**src/rtl/sisc_pkg.sv**
```systemverilog
// Shared encodings for the SISC multi-cycle controller: opcodes, ALU ops, FSM states.
package sisc_pkg;

  localparam logic [3:0] OP_NOP    = 4'h0;
  localparam logic [3:0] OP_ALU_RR = 4'h1;
  localparam logic [3:0] OP_ALU_IM = 4'h2;
  localparam logic [3:0] OP_LOD    = 4'h3;
  localparam logic [3:0] OP_STR    = 4'h4;
  localparam logic [3:0] OP_BRA    = 4'h5;
  localparam logic [3:0] OP_BRR    = 4'h6;
  localparam logic [3:0] OP_HLT    = 4'hF;

  localparam logic [1:0] ALU_IDLE = 2'b00;
  localparam logic [1:0] ALU_RR   = 2'b01;
  localparam logic [1:0] ALU_IMM  = 2'b10;
  localparam logic [1:0] ALU_ADDR = 2'b11;

  typedef enum logic [2:0] {
    ST_START, ST_FETCH, ST_DECODE, ST_EXECUTE,
    ST_MEM, ST_WRITEBACK, ST_HALT, ST_FAULT
  } state_t;

  // A zero mask means unconditional.
  function automatic logic br_taken(input logic [3:0] mm, input logic [3:0] stat);
    return (mm == 4'h0) || ((stat & mm) != 4'h0);
  endfunction

endpackage

```
**src/rtl/sisc_wait_timer.sv**
```systemverilog
// Counts stalled memory cycles; flags the cycle in which one more stall would reach WAIT_MAX.
module sisc_wait_timer #(
  parameter int WAIT_MAX = 15
) (
  input  logic clk,
  input  logic rst_f,
  input  logic clr,
  input  logic busy,
  output logic expired
);

  localparam int W = (WAIT_MAX > 0) ? $clog2(WAIT_MAX + 1) : 1;
  localparam logic [W-1:0] CNT_MAX  = W'(WAIT_MAX);
  localparam logic [W-1:0] CNT_LAST = (WAIT_MAX > 0) ? W'(WAIT_MAX - 1) : '0;

  logic [W-1:0] r_cnt;

  always_ff @(posedge clk) begin
    if (!rst_f || clr)
      r_cnt <= '0;
    else if (busy && (r_cnt != CNT_MAX))
      r_cnt <= r_cnt + 1'b1;
  end

  // Ready in the final allowed cycle clears busy, so it beats the timeout.
  assign expired = (WAIT_MAX != 0) && busy && (r_cnt == CNT_LAST);

endmodule

```
**src/rtl/sisc_mc_ctrl.sv**
```systemverilog
// Multi-cycle SISC control FSM with memory handshakes, wait timeout, halt/fault and retire counter.
module sisc_mc_ctrl
  import sisc_pkg::*;
#(
  parameter int WAIT_MAX = 15,
  parameter int CNT_W    = 32
) (
  input  logic             clk,
  input  logic             rst_f,
  input  logic [3:0]       opcode,
  input  logic [3:0]       mm,
  input  logic [3:0]       stat,
  input  logic             imem_ready,
  input  logic             dmem_ready,
  output logic             pc_rst,
  output logic             pc_write,
  output logic             pc_sel,
  output logic             br_sel,
  output logic             ir_load,
  output logic             imem_req,
  output logic             rf_we,
  output logic             wb_sel,
  output logic             rd_sel,
  output logic [1:0]       alu_op,
  output logic             stat_en,
  output logic             dmem_rd,
  output logic             dmem_wr,
  output logic             halted,
  output logic             fault,
  output logic [CNT_W-1:0] instret
);

  state_t r_state, w_nxt;
  logic   w_retire, w_busy, w_expired, w_clr;
  logic   w_is_lod;

  assign w_is_lod = (opcode == OP_LOD);
  assign w_busy   = ((r_state == ST_FETCH) && !imem_ready) ||
                    ((r_state == ST_MEM)   && !dmem_ready);
  assign w_clr    = (w_nxt != r_state);

  sisc_wait_timer #(.WAIT_MAX(WAIT_MAX)) u_timer (
    .clk     (clk),
    .rst_f   (rst_f),
    .clr     (w_clr),
    .busy    (w_busy),
    .expired (w_expired)
  );

  always_ff @(posedge clk) begin
    if (!rst_f) begin
      r_state <= ST_START;
      instret <= '0;
    end else begin
      r_state <= w_nxt;
      if (w_retire) instret <= instret + 1'b1;
    end
  end

  always_comb begin
    w_nxt    = r_state;
    w_retire = 1'b0;
    pc_rst   = 1'b0;
    pc_write = 1'b0;
    pc_sel   = 1'b0;
    br_sel   = 1'b0;
    ir_load  = 1'b0;
    imem_req = 1'b0;
    rf_we    = 1'b0;
    wb_sel   = 1'b0;
    rd_sel   = 1'b0;
    alu_op   = ALU_IDLE;
    stat_en  = 1'b0;
    dmem_rd  = 1'b0;
    dmem_wr  = 1'b0;
    halted   = 1'b0;
    fault    = 1'b0;
    case (r_state)
      ST_START: begin
        pc_rst = 1'b1;
        w_nxt  = ST_FETCH;
      end
      ST_FETCH: begin
        imem_req = 1'b1;
        if (imem_ready) begin
          ir_load  = 1'b1;
          pc_write = 1'b1;
          w_nxt    = ST_DECODE;
        end else if (w_expired) begin
          w_nxt = ST_FAULT;
        end
      end
      ST_DECODE: begin
        case (opcode)
          OP_NOP: begin
            w_retire = 1'b1;
            w_nxt    = ST_FETCH;
          end
          OP_BRA, OP_BRR: begin
            if (br_taken(mm, stat)) begin
              pc_write = 1'b1;
              pc_sel   = 1'b1;
              br_sel   = (opcode == OP_BRR);
            end
            w_retire = 1'b1;
            w_nxt    = ST_FETCH;
          end
          OP_HLT: begin
            w_retire = 1'b1;
            w_nxt    = ST_HALT;
          end
          OP_ALU_RR, OP_ALU_IM, OP_LOD, OP_STR: w_nxt = ST_EXECUTE;
          default: w_nxt = ST_FAULT;
        endcase
      end
      ST_EXECUTE: begin
        if (w_is_lod || opcode == OP_STR) begin
          alu_op = ALU_ADDR;
          w_nxt  = ST_MEM;
        end else begin
          alu_op  = (opcode == OP_ALU_RR) ? ALU_RR : ALU_IMM;
          stat_en = 1'b1;
          w_nxt   = ST_WRITEBACK;
        end
      end
      ST_MEM: begin
        dmem_rd = w_is_lod;
        dmem_wr = !w_is_lod;
        if (dmem_ready) begin
          if (w_is_lod) begin
            w_nxt = ST_WRITEBACK;
          end else begin
            w_retire = 1'b1;
            w_nxt    = ST_FETCH;
          end
        end else if (w_expired) begin
          w_nxt = ST_FAULT;
        end
      end
      ST_WRITEBACK: begin
        rf_we    = 1'b1;
        wb_sel   = !w_is_lod;
        rd_sel   = (opcode != OP_ALU_RR);
        w_retire = 1'b1;
        w_nxt    = ST_FETCH;
      end
      ST_HALT:  halted = 1'b1;
      ST_FAULT: fault  = 1'b1;
    endcase
    // Reset masks every strobe immediately, before the next edge lands.
    if (!rst_f) begin
      pc_rst   = 1'b1;
      pc_write = 1'b0;
      ir_load  = 1'b0;
      imem_req = 1'b0;
      rf_we    = 1'b0;
      stat_en  = 1'b0;
      dmem_rd  = 1'b0;
      dmem_wr  = 1'b0;
      w_retire = 1'b0;
    end
  end

endmodule

```
**config.mk**
```make
export PLATFORM = asap7
export DESIGN_NAME = sisc_mc_ctrl
export DESIGN_NICKNAME = d
export VERILOG_FILES = /design/src/rtl/sisc_pkg.sv /design/src/rtl/sisc_wait_timer.sv /design/src/rtl/sisc_mc_ctrl.sv
export SDC_FILE = /design/constraint.sdc
export NUM_CORES = 1
export LEC_CHECK = 0
export BUFFER_PORTS_ARGS = -buffer_cell BUFx4_ASAP7_75t_R
export CAP_MARGIN = 20
export CORE_ASPECT_RATIO = 0.5
export CORE_MARGIN = 1
export CORE_UTILIZATION = 60
export CORNER = BC
export CTS_CLUSTER_SIZE = 28
export DETAILED_ROUTE_END_ITERATION = 8
export HOLD_SLACK_MARGIN = 10.0
export PLACE_DENSITY = 0.95
export SYNTH_ARGS = -nofsm -noshare
export SYNTH_HDL_FRONTEND = slang
export SYNTH_SLANG_ARGS = --single-unit
```
**constraint.sdc**
```tcl
# times in ps, capacitances in fF
create_clock -name clk -period 335 [get_ports clk]
set_input_delay 33.5 -clock clk [delete_from_list [all_inputs] [get_ports clk]]
set_output_delay 33.5 -clock clk [all_outputs]
set_load 5 [all_outputs]
```
==> summary.md, run 1 <==
| Metric | Value |
|---|---|
| Sw Share | `28.5%` |
| # hold bufs at CTS | `0` |
| Setup violations, final | `0` |
| Hold_sp | `rst_f` |
| Final Hold Viols | `0` |
| Core area | `59.5 um2` |
| Grt ovf | `0` |
| Hold Crit Class | `input pin to register` |
| CTS Buffer Depth | `2` |
| Critical Path Source | `r_state[1]$_SDFF_PN0_` |
| Main flop type after synthesis | `DFFHQNx1` |
| Yosys Warn Count | `1` |
| P&R area growth vs syn | `19.9%` |
| Async SR Flop Fraction | `0%` |
| Critical path's top delay family | `simple AND/OR/NAND/NOR gates` |
| Logic pwr share | `17.7%` |
| Clock Sinks | `39` |
| M2 Wirelength | `255 um` |
| R2R Setup Slk | `74 ps` |
| Syn Nets | `332` |
| Run status | `finished clean` |
| Num rows | `20` |
| Final Max Slew Viols | `0` |
| Xor/xnor cell area share of the yosys netlist | `6.57%` |
| Synth top area share | `31.1%` |
| Top-count cell post-synth | `INVx1` |
| Post-DP HPWL | `541 um` |
| Sequential Power Share | `48.8%` |
| Clock Latency Late Sink | `43 ps` |
| H-tree depth | `2` |
| RSZ-0062 raised after global routing | `no` |
| Vias post-DR | `2935` |
| CP max stage cell | `DFFHQNx1` |
| End of the critical path | `pc_write` |
| Die Wd | `13.0 um` |
| Port bufs | `63` |
| Routability cong. | `0.542` |
| Global-route usage over all layers | `8.92%` |
| Syn_area_per_cell | `0.116 um2` |
| Setup crit end kind | `output port` |
| Clk pwr share | `33.5%` |
| Final period utilization | `82.7%` |
| M3 WL post-DR | `345 um` |
| Adder-cell share of the synthesized area | `0%` |
| Worst-margin pin slew | `82.8 ps` |
| CP cell instances | `INVx1, AND3x1, AND4x1, AND2x2, OA21x2, BUFx4` |
| Number of distinct library cells after synthesis | `26` |
| Routed length per instance | `1.71 um` |
| Leak pwr | `29.5 nW` |
| Setup TNS | `0 ps` |
| Post-synthesis simple-gate area fraction | `34.5%` |
| Power per cell area | `8620 nW/um2` |
| Root Driver | `BUFx4` |
| Reg-to-reg critical path endpoint | `instret[13]$_SDFFE_PN0P_` |
| Internal power | `0.270 mW` |
| Nature of the critical path startpoint | `register` |
| Max IR drop VDD | `4.88 mV` |
| Largest area contributor in the netlist | `DFFHQNx1` |
| Syn Inst Count | `316` |
| Largest family of logic cells by synthesized area | `simple AND/OR/NAND/NOR gates` |
| Max Cap Violations | `0` |
| CP peak stage delay | `61 ps` |
| TritonCTS clock tree | `done` |
| Num ports | `64` |
| Final Routed Wirelength | `700 um` |
| WHS | `23.7 ps` |
| Worst Path Arrival | `243 ps` |
| Share of cells above drive strength 1 | `37.8%` |
| Vias per inst | `7.16` |
| Drt initial violations | `96` |
| Cells on worst reg2reg path | `6` |
| Cells resized by post-CTS repair | `0` |
| Antenna Nets Post-Route | `0` |
| Setup Buffers After CTS | `0` |
| Clock slew at reported path FFs | `19 ps` |
| Die ar. | `98.1 um2` |
| Bufs and invs on worst path | `2` |
| Synth area leaders | `DFFHQNx1 (31%), AND3x1 (6.9%), AND2x2 (6.5%)` |
| Hold depth | `2` |
| Routed wl M4 | `71 um` |
| P_sw | `0.108 mW` |
| First-pass GRT wire length | `1170 um` |
| Max-slew headroom | `74.1%` |
| Fill cells | `289` |
| Post-layout nets | `385` |
| Compound-gate portion of the synthesized area | `19.0%` |
| Die Y | `7.52 um` |
| Vias in the first global route | `2746` |
| Worst R2R Start | `r_state[0]$_SDFF_PN0_` |
| Cell depth of the worst setup path | `6` |
| Largest net degree at the start of global routing | `40` |
| Most instantiated cells after synthesis | `INVx1 (45), DFFHQNx1 (39), AND3x1 (29)` |
| Ant diodes | `0` |
| Synth Register Bits | `39` |
| CTS buffer count | `5` |
| First-pass iteration count of the detailed router | `4` |
| DRC violations left | `0` |
| Cell Area, Synth | `36.6 um2` |
| Crit Path Max Fanout | `11` |
| Critical Path RT | `302 ps` |
| Minimum clock period | `277 ps` |
| Crit path kind | `register to output port` |
| F_max | `3610 MHz` |
| Clock Skew | `2.82 ps` |
| Register area share after synthesis | `31.1%` |
| Finished Core Util | `73.8%` |
| Starting Density | `61.5%` |
area by class of cell:
type	instances	area, um2	area share, %
inverters	45	1.97	4.49
clock inverters	2	0.175	0.399
clock buffers	6	0.744	1.69
multi-input cells	215	22.0	50.2
well taps	40	1.17	2.66
repair buffers	63	6.43	14.7
flip-flops and latches	39	11.4	25.9
flip-flops by register name, summed over array words and instances, names as in the netlist:
register       count
instret           32
r_state            3
u_timer.r_cnt      4
how the worst min path moves through the flow:
stage,endpoint,slack [ps]
after floorplan,instret[19]$_SDFFE_PN0P_,44
after global routing,instret[2]$_SDFFE_PN0P_,25
after global placement,instret[23]$_SDFFE_PN0P_,49
after detailed placement,instret[17]$_SDFFE_PN0P_,50
final,instret[2]$_SDFFE_PN0P_,24
after CTS,instret[4]$_SDFFE_PN0P_,25
power by group through the flow:
stage                     clock network (mW)  logic [mW]  registers, mW
final                                  0.127      0.0669          0.185
after global routing                   0.132      0.0694          0.185
after CTS                              0.126      0.0668          0.185
after detailed placement                   0      0.0666          0.191
after global placement                     0      0.0657          0.191
after floorplan                            0      0.0552          0.188
routing by layer:
metal	global-route usage [%]	vias to the layer above	share of wire (%)
M2	18.8	1517	36
M7	0	-	0
M5	2.78	0	3.9
M6	0	0	0
M1	-	1191	-
M3	18.3	188	49
M4	3.71	39	10
metrics by stage:
| step | cell area, um2 | worst slack, ps | total power [mW] | instances |
|---|---|---|---|---|
| after floorplan | 36.6 | 98.9 | 0.243 | 316 |
| after global placement | 43.0 | 80.9 | 0.257 | 402 |
| after detailed placement | 43.0 | 73.5 | 0.258 | 402 |
| after CTS | 43.9 | 58.4 | 0.378 | 410 |
| after global routing | 43.9 | 51.8 | 0.386 | 410 |
| final | 43.9 | 58.0 | 0.378 | 410 |
cells by family after synthesis:
logic type | Yosys count
AOI/OAI and AO/OA | 62
xor gates and xnor gates | 15
buffers and inverters | 62
and+or+nand+nor | 138
DFF | 39
placed cells by master, fill, tap and decap left out:
cell | netlist | final
AND2x2 | 27 | 27
AND3x1 | 29 | 29
AND4x1 | 5 | 5
AND5x1 | 1 | 1
AO21x1 | 18 | 18
AO21x2 | 1 | 1
AO221x1 | 2 | 2
AO22x1 | 3 | 3
AOI211x1 | 4 | 4
AOI21x1 | 1 | 1
BUFx12 | 0 | 1
BUFx4 | 0 | 68
DFFHQNx1 | 39 | 39
INVx1 | 45 | 45
INVx3 | 0 | 1
INVx5 | 0 | 1
NAND2x1 | 8 | 8
NOR2x1 | 8 | 8
NOR3x1 | 1 | 1
OA211x2 | 10 | 10
OA21x2 | 4 | 4
OAI21x1 | 19 | 19
OR2x2 | 11 | 11
OR3x1 | 26 | 26
OR4x1 | 17 | 17
OR4x2 | 1 | 1
OR5x1 | 4 | 4
XNOR2x2 | 14 | 14
XOR2x2 | 1 | 1
No activity file was read; power rests on OpenSTA's default activity.
==> run 2, diff against run 1 <==
--- a/config.mk
+++ b/config.mk
@@ -9,12 +9,12 @@
 export CAP_MARGIN = 20
 export CORE_ASPECT_RATIO = 0.5
 export CORE_MARGIN = 1
-export CORE_UTILIZATION = 60
+export CORE_UTILIZATION = 50
 export CORNER = BC
 export CTS_CLUSTER_SIZE = 28
 export DETAILED_ROUTE_END_ITERATION = 8
 export HOLD_SLACK_MARGIN = 10.0
-export PLACE_DENSITY = 0.95
+export PLACE_DENSITY = 0.87
 export SYNTH_ARGS = -nofsm -noshare
 export SYNTH_HDL_FRONTEND = slang
 export SYNTH_SLANG_ARGS = --single-unit
==> constraint.sdc (replaced) <==
# times in ps, capacitances in fF
create_clock -name clk -period 250 [get_ports clk]
set_input_delay 25 -clock clk [delete_from_list [all_inputs] [get_ports clk]]
set_output_delay 25 -clock clk [all_outputs]
set_load 5 [all_outputs]
==> summary.md, run 2 (synthesis gave the netlist of run 1 again) <==
| Metric | Value |
|---|---|
| Crit Path Max Fanout | `7` |
| Max-slew headroom | `79.7%` |
| WHS | `13.2 ps` |
| Worst slack, placed | `19.1 ps` |
| Post-layout nets | `404` |
| Nature of the critical path startpoint | `register` |
| Cells resized by post-CTS repair | `0` |
| Hold_sp | `rst_f` |
| Leak pwr | `32.0 nW` |
| Crit path kind | `register to output port` |
| First-pass iteration count of the detailed router | `2` |
| Setup violations, final | `0` |
| Vias post-DR | `3056` |
| Grt ovf | `0` |
| Global-route usage over all layers | `8.21%` |
| Die ar. | `113 um2` |
| Final Hold Viols | `0` |
| P&R area growth vs syn | `24.7%` |
| Setup crit end kind | `output port` |
| Setup TNS | `0 ps` |
| Worst-margin pin slew | `64.9 ps` |
| TritonCTS clock tree | `done` |
| Core area | `71.5 um2` |
| Max Cap Violations | `0` |
| Num rows | `22` |
| Clock Skew | `2.83 ps` |
| Routed length per instance | `1.73 um` |
| CP max stage cell | `DFFHQNx1` |
| Routed wl M4 | `75 um` |
| Power per cell area | `11200 nW/um2` |
| Commonest non-fill, non-tap cell in the layout | `BUFx4` |
| CTS buffer count | `5` |
| Largest register FFs | `32` |
| Final Max Slew Viols | `0` |
| M2 Wirelength | `281 um` |
| CP cell instances | `INVx1, BUFx3, AND2x2, AND3x1, OA21x2, BUFx4` |
| Final Routed Wirelength | `751 um` |
| Setup ws final | `9.31 ps` |
| Critical Path RT | `225 ps` |
| Starting Density | `51.2%` |
| Top flop regs | `instret (32), u_timer.r_cnt (4), r_state (3)` |
| Num ports | `64` |
| Clock Latency Late Sink | `43 ps` |
| Vias per inst | `7.06` |
| Max IR drop VDD | `4.49 mV` |
| Root Driver | `BUFx4` |
| H-tree depth | `2` |
| Hold Crit Class | `input pin to register` |
| F_max | `4150 MHz` |
| Port bufs | `63` |
| # hold bufs at CTS | `0` |
| Antenna Nets Post-Route | `0` |
| Ant diodes | `0` |
| Routability cong. | `0.520` |
| CTS Buffer Depth | `2` |
| Most frequent cells in the layout | `BUFx4 (68), INVx1 (45), DFFHQNx1 (39), AND3x1 (29), AND2x2 (27)` |
| Post-DP HPWL | `583 um` |
| Hold depth | `3` |
| Clock Sinks | `39` |
| Run status | `finished clean` |
| Final period utilization | `96.3%` |
| First-pass GRT wire length | `1260 um` |
| Die Y | `8.05 um` |
| Worst Path Arrival | `216 ps` |
| CP peak stage delay | `52 ps` |
| Reg-to-reg critical path endpoint | `instret[26]$_SDFFE_PN0P_` |
| Setup Buffers After CTS | `0` |
| Clock slew at reported path FFs | `18 ps` |
| Vias in the first global route | `2841` |
| WHS Endpoint | `instret[19]$_SDFFE_PN0P_` |
| Drt initial violations | `74` |
| Largest net degree at the start of global routing | `39` |
| Share of cells above drive strength 1 | `40.9%` |
| Die Wd | `14.1 um` |
| Largest Register | `instret` |
| DRC violations left | `0` |
| RSZ-0062 raised after global routing | `no` |
| R2R Setup Slk | `19 ps` |
| Minimum clock period | `241 ps` |
| Worst R2R Start | `instret[5]$_SDFFE_PN0P_` |
| Cells on worst reg2reg path | `6` |
| M3 WL post-DR | `367 um` |
run 2: changes by cell type in the layout (fill, tap and decap cells not counted):
cell   before  now
BUFx3       0   19
run 2: layout make-up:
cell class              instances  area [um2]
fillers                       357        25.9
multi-input cells             215        22.0
flip-flops and latches         39        11.4
repair buffers                 82        8.09
inverters                      45        1.97
well taps                      44        1.28
clock buffers                   6       0.744
clock inverters                 2       0.175
run 2: through the flow:
step	instances	util (%)	power, mW	instance area [um2]
floorplan	316	-	0.325	36.6
global placement	425	62.5	0.352	44.7
detailed placement	425	62.5	0.353	44.7
CTS	433	63.8	0.513	45.7
global route	433	63.8	0.525	45.7
finish	433	63.8	0.512	45.7
run 2: metal layers:
layer	up-vias	share of wire, %	track usage, %
M1	1229	-	-
M2	1596	37	18.4
M3	191	49	15.9
M4	40	10	3.43
M5	0	3.5	2.27
M6	0	0	0
M7	-	0	0
run 2: how the worst max path moves through the flow:
stage,slack [ps],startpoint,end
after global placement,22,instret[5]$_SDFFE_PN0P_,instret[26]$_SDFFE_PN0P_
after detailed placement,19,instret[5]$_SDFFE_PN0P_,instret[26]$_SDFFE_PN0P_
after CTS,9,r_state[0]$_SDFF_PN0_,pc_write
final,9,r_state[0]$_SDFF_PN0_,pc_write
after global routing,3,r_state[0]$_SDFF_PN0_,pc_write
after floorplan,14,instret[1]$_SDFFE_PN0P_,instret[26]$_SDFFE_PN0P_
run 2: power by group:
group	switching (mW)	internal, mW
sequential	0.00441	0.239
clock	0.0872	0.0804
combinational	0.0527	0.0489
run 2: critical path: cells and delay by family, from the launching register on:
kind / cells / cell delay, ps
AOI/OAI and AO/OA: 1 / 18
and+or+nand+nor: 2 / 45
buffers and inverters: 3 / 57
DFF: 1 / 52
